File: config.mk
export PLATFORM = asap7
export DESIGN_NAME = fir_stream_engine
export DESIGN_NICKNAME = d
export VERILOG_FILES = /design/src/rtl/fir_pkg.sv /design/src/rtl/fir_coeff_bank.sv /design/src/rtl/fir_stream_engine.sv
export SDC_FILE = /design/constraint.sdc
export NUM_CORES = 1
export LEC_CHECK = 0
export BUFFER_PORTS_ARGS = -buffer_cell BUFx2_ASAP7_75t_R
export CAP_MARGIN = 10
export CORE_MARGIN = 1
export CORE_UTILIZATION = 55
export CORNER = TC
export DETAILED_ROUTE_END_ITERATION = 16
export PLACE_DENSITY = 0.82
export SLEW_MARGIN = 20
export SYNTH_ARGS = -nofsm -noshare
export SYNTH_HDL_FRONTEND = slang
export SYNTH_HIERARCHICAL = 1
export SYNTH_MINIMUM_KEEP_SIZE = 0
export SYNTH_SLANG_ARGS = --single-unit
File: constraint.sdc
# times in ps, capacitances in fF
create_clock -name clk -period 1084 [get_ports clk]
set_input_delay 162.6 -clock clk [delete_from_list [all_inputs] [get_ports clk]]
set_output_delay 162.6 -clock clk [all_outputs]
set_load 3 [all_outputs]
File: src/rtl/fir_pkg.sv
// rtl/fir_pkg.sv - shared types and helpers for the FIR stream engine
//
// Purpose: FSM state encoding, accumulator width rule and output
// saturation limits shared by fir_stream_engine and fir_coeff_bank.
// Ports: none (package).

package fir_pkg;

    typedef enum logic [1:0] {
        ST_IDLE = 2'd0,
        ST_MAC  = 2'd1,
        ST_HOLD = 2'd2
    } fir_state_e;

    // Wide enough for TAPS full-scale products of opposite-sign extremes.
    function automatic int acc_width(input int data_w, input int coeff_w, input int taps);
        return data_w + coeff_w + $clog2(taps);
    endfunction

    // Saturation limits of a signed out_w-bit result.
    function automatic longint sat_max(input int out_w);
        return (longint'(1) <<< (out_w - 1)) - longint'(1);
    endfunction

    function automatic longint sat_min(input int out_w);
        return -(longint'(1) <<< (out_w - 1));
    endfunction

endpackage

File: src/rtl/fir_coeff_bank.sv
// rtl/fir_coeff_bank.sv - coefficient storage with write qualification
//
// Purpose: holds TAPS signed coefficients; a write lands only when the
// engine opens the write window and the address is in range, otherwise
// it is dropped and coef_err pulses for one cycle.
// Ports:
//   clk, rst_n            clock, asynchronous active-low reset
//   wr_open               engine is IDLE with no sample offered
//   coef_we/addr/data     coefficient write request
//   coef                  all coefficients, tap 0 in the low slot
//   coef_err              one-cycle pulse on a rejected write

module fir_coeff_bank
    import fir_pkg::*;
#(
    parameter int COEFF_W = 8,
    parameter int TAPS    = 8,
    localparam int AW     = $clog2(TAPS)
) (
    input  logic                         clk,
    input  logic                         rst_n,
    input  logic                         wr_open,
    input  logic                         coef_we,
    input  logic [AW-1:0]                coef_addr,
    input  logic [COEFF_W-1:0]           coef_data,
    output logic [TAPS-1:0][COEFF_W-1:0] coef,
    output logic                         coef_err
);

    logic addr_ok;
    logic wr_ok;

    // Non-power-of-two TAPS leaves addresses that map to no coefficient.
    assign addr_ok = ({1'b0, coef_addr} < (AW + 1)'(TAPS));
    assign wr_ok   = coef_we && wr_open && addr_ok;

    always_ff @(posedge clk or negedge rst_n) begin
        if (!rst_n) begin
            coef     <= '0;
            coef_err <= 1'b0;
        end else begin
            coef_err <= coef_we && !wr_ok;
            if (wr_ok) begin
                coef[coef_addr] <= coef_data;
            end
        end
    end

endmodule

File: src/rtl/fir_stream_engine.sv
// rtl/fir_stream_engine.sv - time-shared single-multiplier FIR on valid/ready streams
//
// Purpose: each accepted sample shifts into the history, then TAPS
// multiply-accumulate cycles produce one output, shifted and saturated,
// held until the consumer takes it.
// Ports:
//   clk, rst_n                     clock, asynchronous active-low reset
//   in_valid/in_ready/in_data      sample stream
//   out_valid/out_ready/out_data   filtered stream
//   coef_we/coef_addr/coef_data    coefficient write port
//   coef_err                       rejected-write pulse
//   sat                            sticky clipping flag
//   busy                           engine not IDLE

module fir_stream_engine
    import fir_pkg::*;
#(
    parameter int DATA_W  = 8,
    parameter int COEFF_W = 8,
    parameter int TAPS    = 8,
    parameter int OUT_W   = 8,
    parameter int SHIFT   = 0
) (
    input  logic                     clk,
    input  logic                     rst_n,
    input  logic                     in_valid,
    output logic                     in_ready,
    input  logic [DATA_W-1:0]        in_data,
    output logic                     out_valid,
    input  logic                     out_ready,
    output logic [OUT_W-1:0]         out_data,
    input  logic                     coef_we,
    input  logic [$clog2(TAPS)-1:0]  coef_addr,
    input  logic [COEFF_W-1:0]       coef_data,
    output logic                     coef_err,
    output logic                     sat,
    output logic                     busy
);

    localparam int     AW     = $clog2(TAPS);
    localparam int     PROD_W = DATA_W + COEFF_W;
    localparam int     ACC_W  = acc_width(DATA_W, COEFF_W, TAPS);
    localparam longint OMAX   = sat_max(OUT_W);
    localparam longint OMIN   = sat_min(OUT_W);

    fir_state_e                  state, state_nxt;
    logic                        ready_q;
    logic [TAPS-1:0][DATA_W-1:0] hist;
    logic [TAPS-1:0][COEFF_W-1:0] coef;
    logic [AW-1:0]               idx;
    logic signed [ACC_W-1:0]     acc;

    logic                        accept;
    logic                        last_tap;
    logic signed [PROD_W-1:0]    x_ext, c_ext, prod;
    logic signed [ACC_W-1:0]     acc_sum, shifted;
    logic signed [63:0]          sh64;
    logic                        clip_hi, clip_lo;
    logic [OUT_W-1:0]            out_nxt;

    fir_coeff_bank #(
        .COEFF_W (COEFF_W),
        .TAPS    (TAPS)
    ) u_coeff_bank (
        .clk       (clk),
        .rst_n     (rst_n),
        .wr_open   ((state == ST_IDLE) && !in_valid),
        .coef_we   (coef_we),
        .coef_addr (coef_addr),
        .coef_data (coef_data),
        .coef      (coef),
        .coef_err  (coef_err)
    );

    // The one shared multiplier, indexed by the tap counter.
    assign x_ext    = {{COEFF_W{hist[idx][DATA_W-1]}}, hist[idx]};
    assign c_ext    = {{DATA_W{coef[idx][COEFF_W-1]}}, coef[idx]};
    assign prod     = x_ext * c_ext;
    assign acc_sum  = acc + {{(ACC_W-PROD_W){prod[PROD_W-1]}}, prod};
    assign shifted  = acc_sum >>> SHIFT;
    assign sh64     = {{(64-ACC_W){shifted[ACC_W-1]}}, shifted};
    assign clip_hi  = (sh64 > OMAX);
    assign clip_lo  = (sh64 < OMIN);
    assign out_nxt  = clip_hi ? OUT_W'(OMAX) : (clip_lo ? OUT_W'(OMIN) : OUT_W'(sh64));
    assign last_tap = (idx == AW'(TAPS - 1));
    assign accept   = in_valid && in_ready;

    always_comb begin
        state_nxt = state;
        in_ready  = 1'b0;
        out_valid = 1'b0;
        busy      = 1'b1;
        case (state)
            ST_IDLE: begin
                // ready_q keeps in_ready low through reset and the release cycle.
                in_ready = ready_q;
                busy     = 1'b0;
                if (in_valid && ready_q) state_nxt = ST_MAC;
            end
            ST_MAC: begin
                if (last_tap) state_nxt = ST_HOLD;
            end
            ST_HOLD: begin
                out_valid = 1'b1;
                if (out_ready) state_nxt = ST_IDLE;
            end
            default: state_nxt = ST_IDLE;
        endcase
    end

    always_ff @(posedge clk or negedge rst_n) begin
        if (!rst_n) begin
            state    <= ST_IDLE;
            ready_q  <= 1'b0;
            hist     <= '0;
            idx      <= '0;
            acc      <= '0;
            out_data <= '0;
            sat      <= 1'b0;
        end else begin
            state   <= state_nxt;
            ready_q <= 1'b1;
            if (accept) begin
                hist <= {hist[TAPS-2:0], in_data};
                idx  <= '0;
                acc  <= '0;
            end
            if (state == ST_MAC) begin
                acc <= acc_sum;
                idx <= idx + AW'(1);
                // The final sum is captured here so out_data is stable for all of HOLD.
                if (last_tap) begin
                    out_data <= out_nxt;
                    if (clip_hi || clip_lo) sat <= 1'b1;
                end
            end
        end
    end

endmodule

=== Yosys cells after proc, flatten, opt, wreduce, memory -nomap -nowiden ===
Cells that the tools add are included.
W data, S select, Z words.

* Flip-flop bits (word level): 163
* Bits in latches: 0
* Bits in writable memories: 0
* Memory bits (read-only): 0
* Input port bits: 24
* Output and inout bits: 13
* Word-level logic and storage cells: 71
* Memories kept: 0

* Add/subtract/negate cells: 2
* Multipliers: 1
* Div/mod/pow operators: 0
* Magnitude comparators: 5
* Equal/unequal tests: 6
* Shift-type cells: 0
* Muxes and demuxes: 20
* Bitwise operators: 0
* Reduce and logical (&&, ||, !) cells: 14

{| class="wikitable"
|+ Operators by type and width
! kind !! count
|-
| $bwmux W64 || 1
|-
| $bmux W8 S3 || 2
|-
| $mux W8 || 5
|-
| $mux W19 || 2
|-
| $demux W8 S3 || 1
|-
| $add A19 B19 Y19 || 1
|-
| $gt A19 B8 Y1 const B || 1
|-
| $lt A19 B8 Y1 const B || 1
|-
| $mul A8 B8 Y16 || 1
|-
| $lt A3 B4 Y1 const B || 2
|-
| $logic_and A1 B1 Y1 || 6
|-
| $mux W2 || 3
|-
| $mux W3 || 2
|-
| $pmux W2 S3 || 1
|-
| $reduce_and A3 Y1 || 2
|-
| $ne A2 B2 Y1 const B || 2
|-
| $add A3 B1 Y3 const B || 1
|-
| $eq A3 B3 Y1 const B || 1
|-
| $ge A3 B1 Y1 const B || 1
|-
| $mux W1 || 3
|-
| $eq A2 B1 Y1 const B || 1
|-
| $eq A2 B2 Y1 const B || 1
|-
| $logic_not A1 Y1 || 2
|-
| $logic_not A2 Y1 || 1
|-
| other kinds (4) || 4
|}

=== Longest topological paths before layout ===
Gate-level depths: netlist (run 1).

* Depth after elaboration: 7
* Mapped depth: 35
* Depth with buffers taken out: 30

=== Hierarchy ===
The synthesis (run 1) kept the hierarchy.

{| class="wikitable"
|+ By module, submodules not included
! module !! instances !! cells each !! area each (um2) !! sequential area each (um2)
|-
| fir_stream_engine || 1 || 1140 || 145.217 || 37.150
|-
| fir_coeff_bank || 1 || 297 || 45.169 || 24.640
|}

=== Worst setup path after synthesis (run 1) ===
No wires, ideal clock.

* Kind: reg-to-reg
* Start point: reg idx[1]
* End point: reg out_data[4]
* Setup time: 26.6 ps
* Arrival time: 1149.2 ps
* Required time: 1057.4 ps
* Slack: -91.9 ps
* Stages on the path, launching flop included: 35
* Path buffers: 6
* Cells stage by stage: DFFASRHQNx1 -> BUFx12f -> BUFx12f -> BUFx6f -> BUFx3 -> BUFx2 -> NAND2x1 -> OA211x2 -> OR3x1 -> OA21x2 -> BUFx2 -> AND2x2 -> XOR2x2 -> FAx1 -> NOR2x1 -> FAx1 -> INVx1 -> FAx1 -> MAJx2 -> MAJx2 -> MAJx2 -> MAJx2 -> MAJx2 -> MAJx2 -> MAJx2 -> MAJx2 -> XNOR2x2 -> MAJx2 -> AND2x2 -> OA211x2 -> OR4x1 -> OR4x1 -> OA31x2 -> OR2x6 -> OAI22x1

* Longest elaborated chain between the ends: 7
* Elaborated cells between the ends (all ways): 12

{| class="wikitable"
|+ Ends and longest elaborated chain
! item !! RTL line !! RTL
|-
| start: declaration || fir_stream_engine.sv:50 || <nowiki>logic [AW-1:0] idx;</nowiki>
|-
| start signal: assignment || fir_stream_engine.sv:130 || <nowiki>idx <= idx + AW'(1);</nowiki>
|-
| $bmux W8 S3, on equally long branches || fir_stream_engine.sv:76, fir_stream_engine.sv:77 ||
|-
| $mux W8, on equally long branches || fir_stream_engine.sv:76, fir_stream_engine.sv:77 ||
|-
| $mul A8 B8 Y16 || fir_stream_engine.sv:78 || <nowiki>assign prod = x_ext * c_ext;</nowiki>
|-
| $add A19 B19 Y19 || fir_stream_engine.sv:79 || <nowiki>assign acc_sum = acc + {{(ACC_W-PROD_W){prod[PROD_W-1]}}, prod};</nowiki>
|-
| $lt A19 B8 Y1 || fir_stream_engine.sv:83 || <nowiki>assign clip_lo = (sh64 < OMIN);</nowiki>
|-
| $mux W8 (2 in a row) || fir_stream_engine.sv:84 || <nowiki>assign out_nxt = clip_hi ? OUT_W'(OMAX) : (clip_lo ? OUT_W'(OMIN) : OUT_W'(sh64));</nowiki>
|-
| end signal: assignment || fir_stream_engine.sv:133 || <nowiki>out_data <= out_nxt;</nowiki>
|-
| end: declaration || fir_stream_engine.sv:31 || <nowiki>output logic [OUT_W-1:0] out_data,</nowiki>
|}

Parallel ways exist; a longest one is shown, timed or not. The select of a mux whose other input is x is not followed.
A chain may end at the register's enable or synchronous reset.

=== Final worst setup path (run 1) ===
* Start point: reg idx[1]
* End point: reg out_data[2]

Same word-level chain as after synthesis.

==> results.txt, run 1 <==
- M4 WL post-DR: 407 microns
* Via/cell ratio: 7.55
- Count of hold-fix buffers inserted at cts: 0
* Fraction of registers with async set or reset after synthesis: 100%
* Endpoint arrival time on the critical path: 1172 ps
- In this run the tightest slew margin relative to its limit is 40.6%.
- Number of maximum-capacitance violations: 0
- Global-route usage over all layers: 11.0%
* Vias in the first global route: 12700
* Wire length on M3: 2.12 mm
* Level count of the clock H-tree: 4
- Post-synthesis instance area: 190 sq um
* Floorplan die area: 425 sq um
* Post-synthesis register bit count: 163
- Clock Skews: 6.78 ps
* Fraction of final layout cells sized beyond drive strength 1: 35.5%
* Largest delay share family, worst path: adder cells
* Die Width: 20.6 microns
- By area, the combinational part of the netlist is dominated by simple AND/OR/NAND/NOR gates.
- Summed over all layers, the routed wires come to 3.89 mm.
* Count of pins over their slew limit: 0
- Sink Count: 163
* Wire length per cell: 2.11 microns
- TritonCTS created 17 clock buffers.
- M2 layer wirelength in the final routing: 1.27 mm
- In the post-route analysis, the smallest setup slack over all paths is -25.0 ps.
* Maximum fanout count along the critical path: 7
- Area delta synth->final: 13.5%
- The first global-routing pass estimated 6.22 mm of wire.
- By startpoint and endpoint, the worst setup path is classified as flip-flop to flip-flop.
- Mean post-synth cell area: 0.132 sq um
* Pin slew with the least headroom to its limit: 190 ps
- The worst register-to-register path ends at out_data[2]$_DFFE_PN0P_.
- Number of nets with antenna violations after routing: 0
- On the worst path, the slowest cell contributes a delay of 66 ps.
* Post-route DRC violation count: 0
- After the flow finishes, the layout carries non-filler instances totaling 1843.
- The total area inside the core boundary comes to 341 sq um.
* Half-perimeter wire length of the detailed placement result: 2.79 mm
- FF-to-FF Start: idx[1]$_DFFE_PN0P_
- Depth of the most critical reg-to-reg path: 35
- Unique cell type count in the Yosys netlist: 55
- In this run the most critical hold path is launched from out_data[4]$_DFFE_PN0P_.
- Commonest register cell after synthesis: DFFASRHQNx1_ASAP7_75t_R
- STA classifies the critical path startpoint as a flip-flop.
- Summed area of non-filler cells in the final layout: 216 sq um
* Total vias in the final route: 13900
- Total placed cells including tap cells: 1759
* Layout Nets: 1766
- CTS clock-pin slew for the worst setup and hold paths: 17 ps
- Clock root buffer master: BUFx4_ASAP7_75t_R
- Register-to-register setup slack: -25 ps
* Largest buffer count on any clock path: 2
- The checks that failed: setup timing.
- Die Y-Extent: 20.6 microns
- Status: finished with violations
- Synthesis handed over a netlist of 1437 instances.
* Total grt overflow: 0
* Number of input and output port buffers inserted: 36
- The initialized floorplan defines 68 standard-cell rows.
* Worst min-delay path class: flip-flop to flip-flop
- The number of antenna diodes in the final layout is 0.
- Endpoint with the worst hold slack: out_data[4]$_DFFE_PN0P_
- Along the worst hold path, the cell count comes to 1.
- Post-synthesis compound-gate area fraction: 21.6%
- Yosys printed 33 warnings.
- Minimum clock period after layout: 1109 ps
* RSZ-0062 raised after global routing: yes
- The congestion estimate from routability-driven global placement came to 0.599.
* Sum of negative setup slack: -167 ps
* Critical-path cell with the highest stage delay: DFFASRHQNx1_ASAP7_75t_R
* Final standard cell utilization of the core: 63.3%
* CTS tree: built
- Final period util: 102%
* Worst path most repeated cell: MAJx2_ASAP7_75t_R
- Initial drt markers: 400
- CP Capture Type: flip-flop
- Initial Util: 55.8%
- Summing the areas of all xor and xnor instances in the mapped netlist gives 6.45% of the synthesized area.
- Summing the areas of all fa, ha and maj instances in the mapped netlist gives 6.46% of the synthesized area.
- After synthesis, flip-flops and latches occupy 32.5% of the total area.
- Worst endpoint required time: 1147 ps
* Maximum number of pins on one net before global-route repair: 104
- Number of setup violations in the final report: 8
- The hold violation count in the final report came to 0.
* Number of optimization iterations in the first detailed-route pass: 4
- Combined buffer and inverter count along the critical path: 11
* Simple logic cell fraction of the synthesized area: 24.7%
* Placed instance area: 203 sq um
* FMAX: 902 MHz
- Ports: 37
* Worst-Skew Late Latency: 87 ps
[layout make-up]
type                       count  area, sq um
tie                          164         7.17
clock inverter                12         2.13
clock buffer                  20         3.95
multi-input combinational    999          114
timing repair buffer         154         14.7
tap                          136         3.97
fill                        1606          125
sequential                   163         61.8
inverter                     195         8.65
[routing by layer]
| metal | GRT usage, % | share of wire (%) |
|---|---|---|
| M7 | 0 | 0 |
| M2 | 24.9 | 33 |
| M5 | 2.41 | 2.3 |
| M6 | 0 | 0 |
| M4 | 1.71 | 10 |
| M3 | 24.3 | 54 |
[stage by stage]
stage | hold WS (ps) | worst slack, ps
6_report | 57.6 | -25.0
5_1_grt | 58.3 | -51.2
4_1_cts | 57.2 | -1.09
3_5_place_dp | 57.8 | -24.5
3_3_place_gp | 57.1 | -7.95
2_1_floorplan | 55.0 | -33.1
[flip-flops by register name, indices dropped and copies added, names as in the netlist]
| name | cells |
|---|---|
| ready_q | 1 |
| u_coeff_bank/coef_err | 1 |
| u_coeff_bank/coef | 64 |
| state | 2 |
| idx | 3 |
| hist | 64 |
| acc | 19 |
| sat | 1 |
| out_data | 8 |
[layout by cell type (no fill, tap or decap), types with 5 or more instances in the layout]
cell type and instances:
DFFASRHQNx1_ASAP7_75t_R 163, AND4x1_ASAP7_75t_R 27, BUFx10_ASAP7_75t_R 18, OAI21x1_ASAP7_75t_R 37, BUFx12f_ASAP7_75t_R 5, NAND2x1_ASAP7_75t_R 118, AO211x2_ASAP7_75t_R 5, OR5x1_ASAP7_75t_R 19
OR2x2_ASAP7_75t_R 30, XNOR2x2_ASAP7_75t_R 48, AO32x1_ASAP7_75t_R 7, NOR3x1_ASAP7_75t_R 8, OAI22x1_ASAP7_75t_R 5, BUFx6f_ASAP7_75t_R 12, XNOR2x1_ASAP7_75t_R 6, INVx1_ASAP7_75t_R 190
AO21x2_ASAP7_75t_R 14, OA21x2_ASAP7_75t_R 89, AO221x1_ASAP7_75t_R 8, BUFx2_ASAP7_75t_R 35, AO21x1_ASAP7_75t_R 67, OR3x1_ASAP7_75t_R 49, NAND2x2_ASAP7_75t_R 8, FAx1_ASAP7_75t_R 48
AOI21x1_ASAP7_75t_R 49, OR4x1_ASAP7_75t_R 31, NOR2x1_ASAP7_75t_R 46, OA211x2_ASAP7_75t_R 60, TIEHIx1_ASAP7_75t_R 164, AND2x4_ASAP7_75t_R 10, MAJx2_ASAP7_75t_R 19, AND3x1_ASAP7_75t_R 43
BUFx3_ASAP7_75t_R 96, XOR2x2_ASAP7_75t_R 22, AND2x2_ASAP7_75t_R 86
[cells by family after synthesis]
| logic type | Yosys count |
|---|---|
| buffers and inverters | 273 |
| adders and majority gates | 67 |
| DFF | 163 |
| AOI/OAI and AO/OA | 363 |
| other | 2 |
| and+or+nand+nor | 493 |
| xor gates and xnor gates | 76 |
[how the worst max path moves through the flow]
stage                       start                       to  cells after the start
3_5_place_dp   idx[2]$_DFFE_PN0P_  out_data[6]$_DFFE_PN0P_                     28
3_3_place_gp   idx[1]$_DFFE_PN0P_  out_data[5]$_DFFE_PN0P_                     31
4_1_cts        idx[1]$_DFFE_PN0P_  out_data[4]$_DFFE_PN0P_                     34
6_report       idx[1]$_DFFE_PN0P_  out_data[2]$_DFFE_PN0P_                     35
2_1_floorplan  idx[1]$_DFFE_PN0P_  out_data[1]$_DFFE_PN0P_                     34
5_1_grt        idx[1]$_DFFE_PN0P_  out_data[1]$_DFFE_PN0P_                     35
[repair_timing]
action | CTS | global route
resized for setup | 30 | 10
setup buffers | 32 | 16
endpoints found under the setup margin | 8 | 8
gates cloned | 5 | 0
pin swaps | 32 | 46
[worst register-to-register path: cells and delay by family, from the launching register on]
| kind | cells | stage delay (ps) |
|---|---|---|
| xor+xnor | 2 | 70 |
| flops | 1 | 66 |
| compound gates | 6 | 156 |
| simple gates | 5 | 144 |
| buf+inv | 11 | 253 |
| fa+ha+maj | 11 | 397 |
[synthesized netlist by cell type, types with 4 or more instances]
cell | n | area share, %
FAx1_ASAP7_75t_R | 48 | 5.1
OAI22x1_ASAP7_75t_R | 5 | 0.38
OR2x2_ASAP7_75t_R | 31 | 1.4
OA31x2_ASAP7_75t_R | 4 | 0.46
OA211x2_ASAP7_75t_R | 60 | 3.7
XNOR2x2_ASAP7_75t_R | 48 | 4.0
NAND2x1_ASAP7_75t_R | 123 | 5.7
AO21x1_ASAP7_75t_R | 68 | 3.1
AND4x1_ASAP7_75t_R | 27 | 1.4
XOR2x2_ASAP7_75t_R | 22 | 1.9
MAJx2_ASAP7_75t_R | 19 | 1.3
AOI211x1_ASAP7_75t_R | 4 | 0.37
AO32x1_ASAP7_75t_R | 7 | 0.43
BUFx6f_ASAP7_75t_R | 7 | 0.54
DFFASRHQNx1_ASAP7_75t_R | 163 | 32
AND2x2_ASAP7_75t_R | 95 | 4.4
NOR2x1_ASAP7_75t_R | 46 | 2.1
OA21x2_ASAP7_75t_R | 89 | 4.8
AND3x1_ASAP7_75t_R | 43 | 2.0
OR3x1_ASAP7_75t_R | 49 | 2.3
AND5x2_ASAP7_75t_R | 4 | 0.61
AO21x2_ASAP7_75t_R | 13 | 0.70
BUFx2_ASAP7_75t_R | 52 | 2.0
XNOR2x1_ASAP7_75t_R | 6 | 0.55
BUFx3_ASAP7_75t_R | 11 | 0.51
AO221x1_ASAP7_75t_R | 8 | 0.61
BUFx4f_ASAP7_75t_R | 5 | 0.31
INVx1_ASAP7_75t_R | 191 | 4.4
AO211x2_ASAP7_75t_R | 5 | 0.61
OR5x1_ASAP7_75t_R | 19 | 1.2
OR4x1_ASAP7_75t_R | 31 | 1.7
NOR3x1_ASAP7_75t_R | 8 | 0.67
AOI21x1_ASAP7_75t_R | 49 | 3.0
OAI21x1_ASAP7_75t_R | 37 | 2.3
Power of run 1 is not shown: default switching activity piles up to over one toggle a cycle in this logic, so the estimate is an artifact.
==> inputs of run 2 (changes only) <==
- REMOVE_ABC_BUFFERS: not set -> 1
==> results.txt, run 2 (synthesized netlist as in run 1, its figures left out) <==
* Initial Util: 55.8% (unchanged)
- The vertical die dimension came to 20.6 microns (unchanged).
- In this run the clock root is driven by a BUFx4_ASAP7_75t_R.
- Wire length per cell: 2.13 microns (+0.72%)
* FMAX: 917 MHz (+1.7%)
- The count of input and output buffers is 36 (unchanged).
- The number of max-cap violations was 0 (unchanged).
- Worst-Skew Late Latency: 94 ps (+7 ps)
- The global routing usage summed across all routing layers was 11.1% (+0.13 points).
- Leaving out fill and tap cells, the most frequent cell in the layout is INVx1_ASAP7_75t_R.
- Post-route DRC violation count: 0 (unchanged)
- Count of non-filler cells in the finished layout: 1844 (+0.054%)
- Clock Skews: 13.4 ps (+6.58 ps)
* Floorplan die area: 425 sq um (unchanged)
- Area delta synth->final: 13.0%
* Core outline area: 341 sq um (unchanged)
- CTS tree: built
- The area taken by flip-flops and latches is 61.8 sq um (unchanged).
- The part of the cycle the worst path needs came to 101% (-1.7 points).
- The smallest setup slack after layout is -6.65 ps (+18.4 ps).
- The worst path required time is 1146 ps (about the same).
- Largest registers ranked by flip-flop count: hist x64, u_coeff_bank/coef x64, acc x19
* Level count of the clock H-tree: 4 (unchanged)
- The first-pass GRT wire length came to 6.26 mm (+0.64%).
- The buffer depth of the longest clock path is 2 (unchanged).
* Critical-path cell with the highest stage delay: DFFASRHQNx1_ASAP7_75t_R
- Count of pins over their slew limit: 0 (unchanged)
- The minimum period implied by the final worst setup slack was 1091 ps (-18.4 ps).
* Failing checks: setup timing
* Total vias in the final route: 14000 (+0.55%)
* Layout Nets: 1767 (+0.057%)
* Maximum number of pins on one net before global-route repair: 125 (+20%)
* Worst min-delay path class: flip-flop to flip-flop
- The die outline width was 20.6 microns (unchanged).
* Total Wirelength: 3.92 mm (+0.77%)
* Core Rows: 68 (unchanged)
- The cell area reported after detailed placement is 205 sq um (+0.93%).
- The cell total after placement came to 1782 (+1.3%).
- The worst setup path is launched from a flip-flop.
* Number of setup violations in the final report: 7 (-1)
- Worst stage delay on the critical path: 74 ps (+8 ps)
* CTS clock-pin slew for the worst setup and hold paths: 18 ps (about the same)
- The number of global-route vias before repair came to 12800 (+0.84%).
* Status: finished with violations
- The critical path is of the flip-flop to flip-flop type.
- The number of antenna cells inserted is 0 (unchanged).
- Number of nets with antenna violations after routing: 0 (unchanged)
- Setup repair after global routing could not meet its margin everywhere.
- The share of final-layout standard cells stronger than drive strength 1 was 35.4% (-0.14 points).
- The iteration-0 DRC count of the detailed router was 378 (-5.5%).
* Sink Count: 163 (unchanged)
* Final hold vios: 0 (unchanged)
* Headroom to the max-slew limit: 29.3% (-11 points)
- The arrival time at the worst endpoint was 1152 ps (-19 ps).
- The library cells used most frequently in the layout, excluding fill and tap cells, are INVx1_ASAP7_75t_R (189), TIEHIx1_ASAP7_75t_R (164), DFFASRHQNx1_ASAP7_75t_R (163).
- Total grt overflow: 0 (unchanged)
- Summed area of non-filler cells in the final layout: 215 sq um (-0.38%)
- The number of detailed-route iterations in the first pass is 4 (unchanged).
* CP Capture Type: flip-flop
- Area of the multi-input gates: 113 sq um (-0.42%)
* Total clock buffers created by CTS: 17 (unchanged)
* Pin slew with the least headroom to its limit: 226 ps (+36.1 ps)
- The cell that appears most often on the critical path is MAJx2_ASAP7_75t_R.
- Ports: 37 (unchanged)
- The half-perimeter wire length after placement came to 2.88 mm (+3.0%).
- The placer's final routability congestion estimate is 0.599 (about the same).
- The number of filler cells placed in the layout was 1638 (+2.0%).
* Via/cell ratio: 7.59 (+0.50%)
- Maximum fanout count along the critical path: 11 (+4)
run 2: changes by cell type in the layout (fill, tap and decap cells not counted), moves of 2 or more:
cell and delta:
AND2x4_ASAP7_75t_R -6, AND2x2_ASAP7_75t_R +6, BUFx24_ASAP7_75t_R +2, NAND2x1_ASAP7_75t_R +5, INVx3_ASAP7_75t_R +2, BUFx2_ASAP7_75t_R +2
BUFx6f_ASAP7_75t_R -2, NAND2x2_ASAP7_75t_R -5
run 2: worst max-delay path, delay by kind of cell, from the launching register on:
kind | cells | cell delay, ps
and+or+nand+nor | 5 | 143
DFF | 1 | 74
buffers and inverters | 5 | 144
AOI/OAI and AO/OA | 6 | 159
xor gates and xnor gates | 6 | 212
adders and majority gates | 10 | 321
run 2: path summary, 6_finish.rpt:
path / from / endpoint / slack [ps] / cells after the start
hold reg to reg: out_data[4]$_DFFE_PN0P_ / out_data[4]$_DFFE_PN0P_ / 56 / 1
max in group asynchronous: rst_n / acc[6]$_DFFE_PN0P_ / 807 / 4
min in group asynchronous: rst_n / hist[36]$_DFFE_PN0P_ / 87 / 1
hold / removal: out_data[4]$_DFFE_PN0P_ / out_data[4]$_DFFE_PN0P_ / 56 / 1
setup reg to reg: idx[1]$_DFFE_PN0P_ / out_data[3]$_DFFE_PN0P_ / -7 / 32
setup / recovery: idx[1]$_DFFE_PN0P_ / out_data[3]$_DFFE_PN0P_ / -7 / 32
run 2: cell type report:
class	count	area share, %
multi-input combinational	1000	52.6
timing repair buffer	154	7.01
clock inverter	9	0.481
tap	136	1.84
inverter	195	4.03
tie	164	3.33
sequential	163	28.7
clock buffer	23	1.99
run 2: per-stage QoR:
stage,hold WS [ps],util (%),setup TNS [ps],worst slack (ps)
after CTS,56.9,62.2,0,1.46
after detailed placement,57.4,60.1,-170,-25.8
after global routing,58.2,63.1,-302,-41.6
after global placement,57.5,60.1,-77.5,-14.4
after floorplan,55.0,-,-7115,-461
final,56.4,63.1,-36.9,-6.65
run 2: what timing repair did:
action                                  in CTS  in global routing
resized for setup                            5                 27
setup buffers                               14                 10
cloned                                       0                  4
hold buffers                                 0                  0
endpoints found under the setup margin       8                  8
pin swaps                                   14                 25
run 2: metal layers:
| metal | vias up | share of wire, % | global-route usage (%) | wire (microns) |
|---|---|---|---|---|
| M7 | - | 0 | 0 | 0 |
| M6 | 0 | 0 | 0 | 0 |
| M5 | 0 | 1.9 | 2.32 | 76 |
| M4 | 64 | 11 | 2.53 | 420 |
| M3 | 948 | 54 | 24.2 | 2120 |
| M2 | 7874 | 33 | 25.0 | 1300 |
| M1 | 5110 | - | - | - |
Power of run 2 is left out for the same reason.
==> inputs of run 3 (changes only) <==
==> constraint.sdc (replaced) <==
# times in ps, capacitances in fF
create_clock -name clk -period 1084 [get_ports clk]
set_input_delay 54.2 -clock clk [delete_from_list [all_inputs] [get_ports clk]]
set_output_delay 54.2 -clock clk [all_outputs]
set_load 3 [all_outputs]
==> results.txt, run 3 (synthesized netlist as in run 1, its figures left out) <==
- The first-pass GRT wire length came to 6.31 mm (+0.77%).
- Critical-path cell with the highest stage delay: DFFASRHQNx1_ASAP7_75t_R
- The startpoint identified for the worst register-to-register timing path is idx[1]$_DFFE_PN0P_.
* Worst min-delay path class: input pin to flip-flop
- The starting density of the core is 55.8% (unchanged).
- Global-route usage over all layers: 11.2% (+0.084 points)
- The maximum number of pins on one net before global-route repair came to 125 (unchanged).
- The number of global-route vias before repair was 12900 (+0.59%).
- FMAX: 919 MHz (+0.24%)
- The endpoint identified for the worst register-to-register timing path is out_data[3]$_DFFE_PN0P_.
- CP Capture Type: flip-flop
- Class of the most critical setup path: flip-flop to flip-flop
* Depth of the most critical reg-to-reg path: 33 (+3.1%)
- The number of detailed-route iterations in the first pass was 4 (unchanged).
- The leftover overflow at the end of global routing was 0 (unchanged).
* Die Width: 20.6 microns (unchanged)
- The half-perimeter wire length after placement was 2.88 mm (unchanged).
* Die Y-Extent: 20.6 microns (unchanged)
- CTS tree: built
- Pin slew with the least headroom to its limit: 224 ps (-1.99 ps)
- The remaining design rule violation count came to 0 (unchanged).
- Level count of the clock H-tree: 4 (unchanged)
- The buffer depth of the longest clock path came to 2 (unchanged).
- The longest individual stage delay on the worst path was 71 ps (-3 ps).
- Routability-driven placement congestion ratio: 0.599 (unchanged)
- In the final layout, the registers with the most flip-flops are hist x64, u_coeff_bank/coef x64, acc x19.
- Minimum clock period after layout: 1088 ps (-2.65 ps)
- Number of input and output port buffers inserted: 36 (unchanged)
- Endpoint arrival time on the critical path: 1150 ps (-3 ps)
- Last element of the critical path: out_data[3]$_DFFE_PN0P_
- The share of final-layout standard cells stronger than drive strength 1 is 36.5% (+1.1 points).
- Layout Nets: 1797 (+1.7%)
* Total vias in the final route: 14100 (+1.1%)
- The top cell types in the final layout, fill and taps aside, are INVx1_ASAP7_75t_R (189), TIEHIx1_ASAP7_75t_R (164), DFFASRHQNx1_ASAP7_75t_R (163).
* Final hold vios: 0 (unchanged)
- Headroom to the max-slew limit: 29.9% (+0.62 points)
- The worst setup slack after placement is -25.8 ps (unchanged).
* Total Wirelength: 3.96 mm (+0.87%)
- The number of antenna cells inserted is 0 (unchanged).
* Floorplan die area: 425 sq um (unchanged)
- Most common library cell in the layout ignoring fill and taps: INVx1_ASAP7_75t_R
- Number of setup violations in the final report: 6 (-1)
* Sink Count: 163 (unchanged)
* Core Rows: 68 (unchanged)
- M2 layer wirelength in the final routing: 1.32 mm (+1.3%)
- Maximum fanout count along the critical path: 9 (-2)
- The post-detailed-route count of antenna-violating nets is 0 (unchanged).
- Setup repair after global routing could not meet its margin everywhere.
* Ports: 37 (unchanged)
- The per-cell via count in the routed design is 7.55 (-0.56%).
* Register-to-register setup slack: -4 ps (+3 ps)
* Fillers: 1646 (+0.49%)
- The area occupied by multi-input gates came to 113 sq um (unchanged).
- The worst clock skew on the final layout came to 14.3 ps (+0.955 ps).
- M4 WL post-DR: 419 microns (-0.24%)
* Initial drt markers: 363 (-4.0%)
- Count of pins over their slew limit: 0 (unchanged)
* Wire length on M3: 2.15 mm (+1.1%)
- The number of max-cap violations came to 0 (unchanged).
- Worst-Skew Late Latency: 96 ps (about the same)
* Final critical-path setup slack: -4.00 ps (+2.65 ps)
* Worst Setup Start Kind: flip-flop
- Failing checks: setup timing
* CTS clock-pin slew for the worst setup and hold paths: 18 ps (about the same)
- Core outline area: 341 sq um (unchanged)
* Worst path most repeated cell: MAJx2_ASAP7_75t_R
* Total clock buffers created by CTS: 17 (unchanged)
- Status: finished with violations
- Area taken by flip-flops and latches: 61.8 sq um (unchanged)
- The routed length per instance is 2.11 microns (-0.75%).
* Worst endpoint required time: 1146 ps (about the same)
* Start point of the critical path: idx[1]$_DFFE_PN0P_
- The part of the cycle the worst path needs was 100% (-0.24 points).
- CTS placed an instance of BUFx4_ASAP7_75t_R at the clock tree root.
- Relative to the synthesized area, the layout overhead comes to 14.2%.
==> run 3: layout make-up <==
class,count,area share (%)
clock inverter,9,0.476
tie,164,3.30
multi-input combinational,1000,52.1
tap,136,1.82
inverter,195,3.99
timing repair buffer,184,7.95
clock buffer,23,1.97
sequential,163,28.4
==> run 3: worst max-delay path, delay by kind of cell (launching register included) <==
kind / cells / cell delay (ps)
buffers and inverters: 8 / 181
adder cells (fa/ha/maj): 11 / 411
AO/OA/AOI/OAI: 8 / 221
XOR/XNOR: 2 / 69
AND/OR/NAND/NOR: 4 / 95
flip-flops: 1 / 71
==> run 3: per-layer routing <==
metal / track usage (%) / part of all wire (%) / vias up
M1: - / - / 5168
M2: 25.1 / 33 / 8000
M3: 24.5 / 54 / 909
M4: 2.49 / 11 / 67
M5: 2.34 / 1.8 / 0
M6: 0 / 0 / 0
M7: 0 / 0 / -
==> run 3: through the flow <==
| stage | instances | cell area (sq um) | util [%] | setup TNS (ps) | hold WS, ps |
|---|---|---|---|---|---|
| floorplan | 1521 | 190 | - | -7115 | 33.0 |
| global placement | 1782 | 205 | 60.1 | -77.5 | 57.5 |
| detailed placement | 1782 | 205 | 60.1 | -170 | 57.4 |
| CTS | 1853 | 214 | 62.7 | 0 | 0.344 |
| global route | 1874 | 217 | 63.7 | -302 | 4.77 |
| finish | 1874 | 217 | 63.7 | -17.5 | 9.38 |
==> run 3: worst min-delay path by stage <==
stage | depth (start not counted) | end | start | slack (ps)
6_report | 4 | state[1]$_DFFE_PN0P_ | out_ready | 9
5_1_grt | 4 | state[1]$_DFFE_PN0P_ | out_ready | 5
4_1_cts | 3 | hist[2]$_DFFE_PN0P_ | in_data[2] | 0.3
3_5_place_dp | 1 | out_data[1]$_DFFE_PN0P_ | out_data[1]$_DFFE_PN0P_ | 57
3_3_place_gp | 1 | out_data[4]$_DFFE_PN0P_ | out_data[4]$_DFFE_PN0P_ | 58
2_1_floorplan | 0 | acc[0]$_DFFE_PN0P_ | rst_n | 33
==> run 3: repair_timing <==
| item | 4_1_cts | 5_1_grt |
|---|---|---|
| endpoints found under the hold margin | 61 | 8 |
| hold buffers | 25 | 5 |
| pin swaps | 14 | 25 |
| setup buffers | 14 | 10 |
| gates resized for setup | 5 | 27 |
| gates cloned | 0 | 4 |
| setup endpoints to repair | 8 | 8 |
Power of run 3 is left out for the same reason.
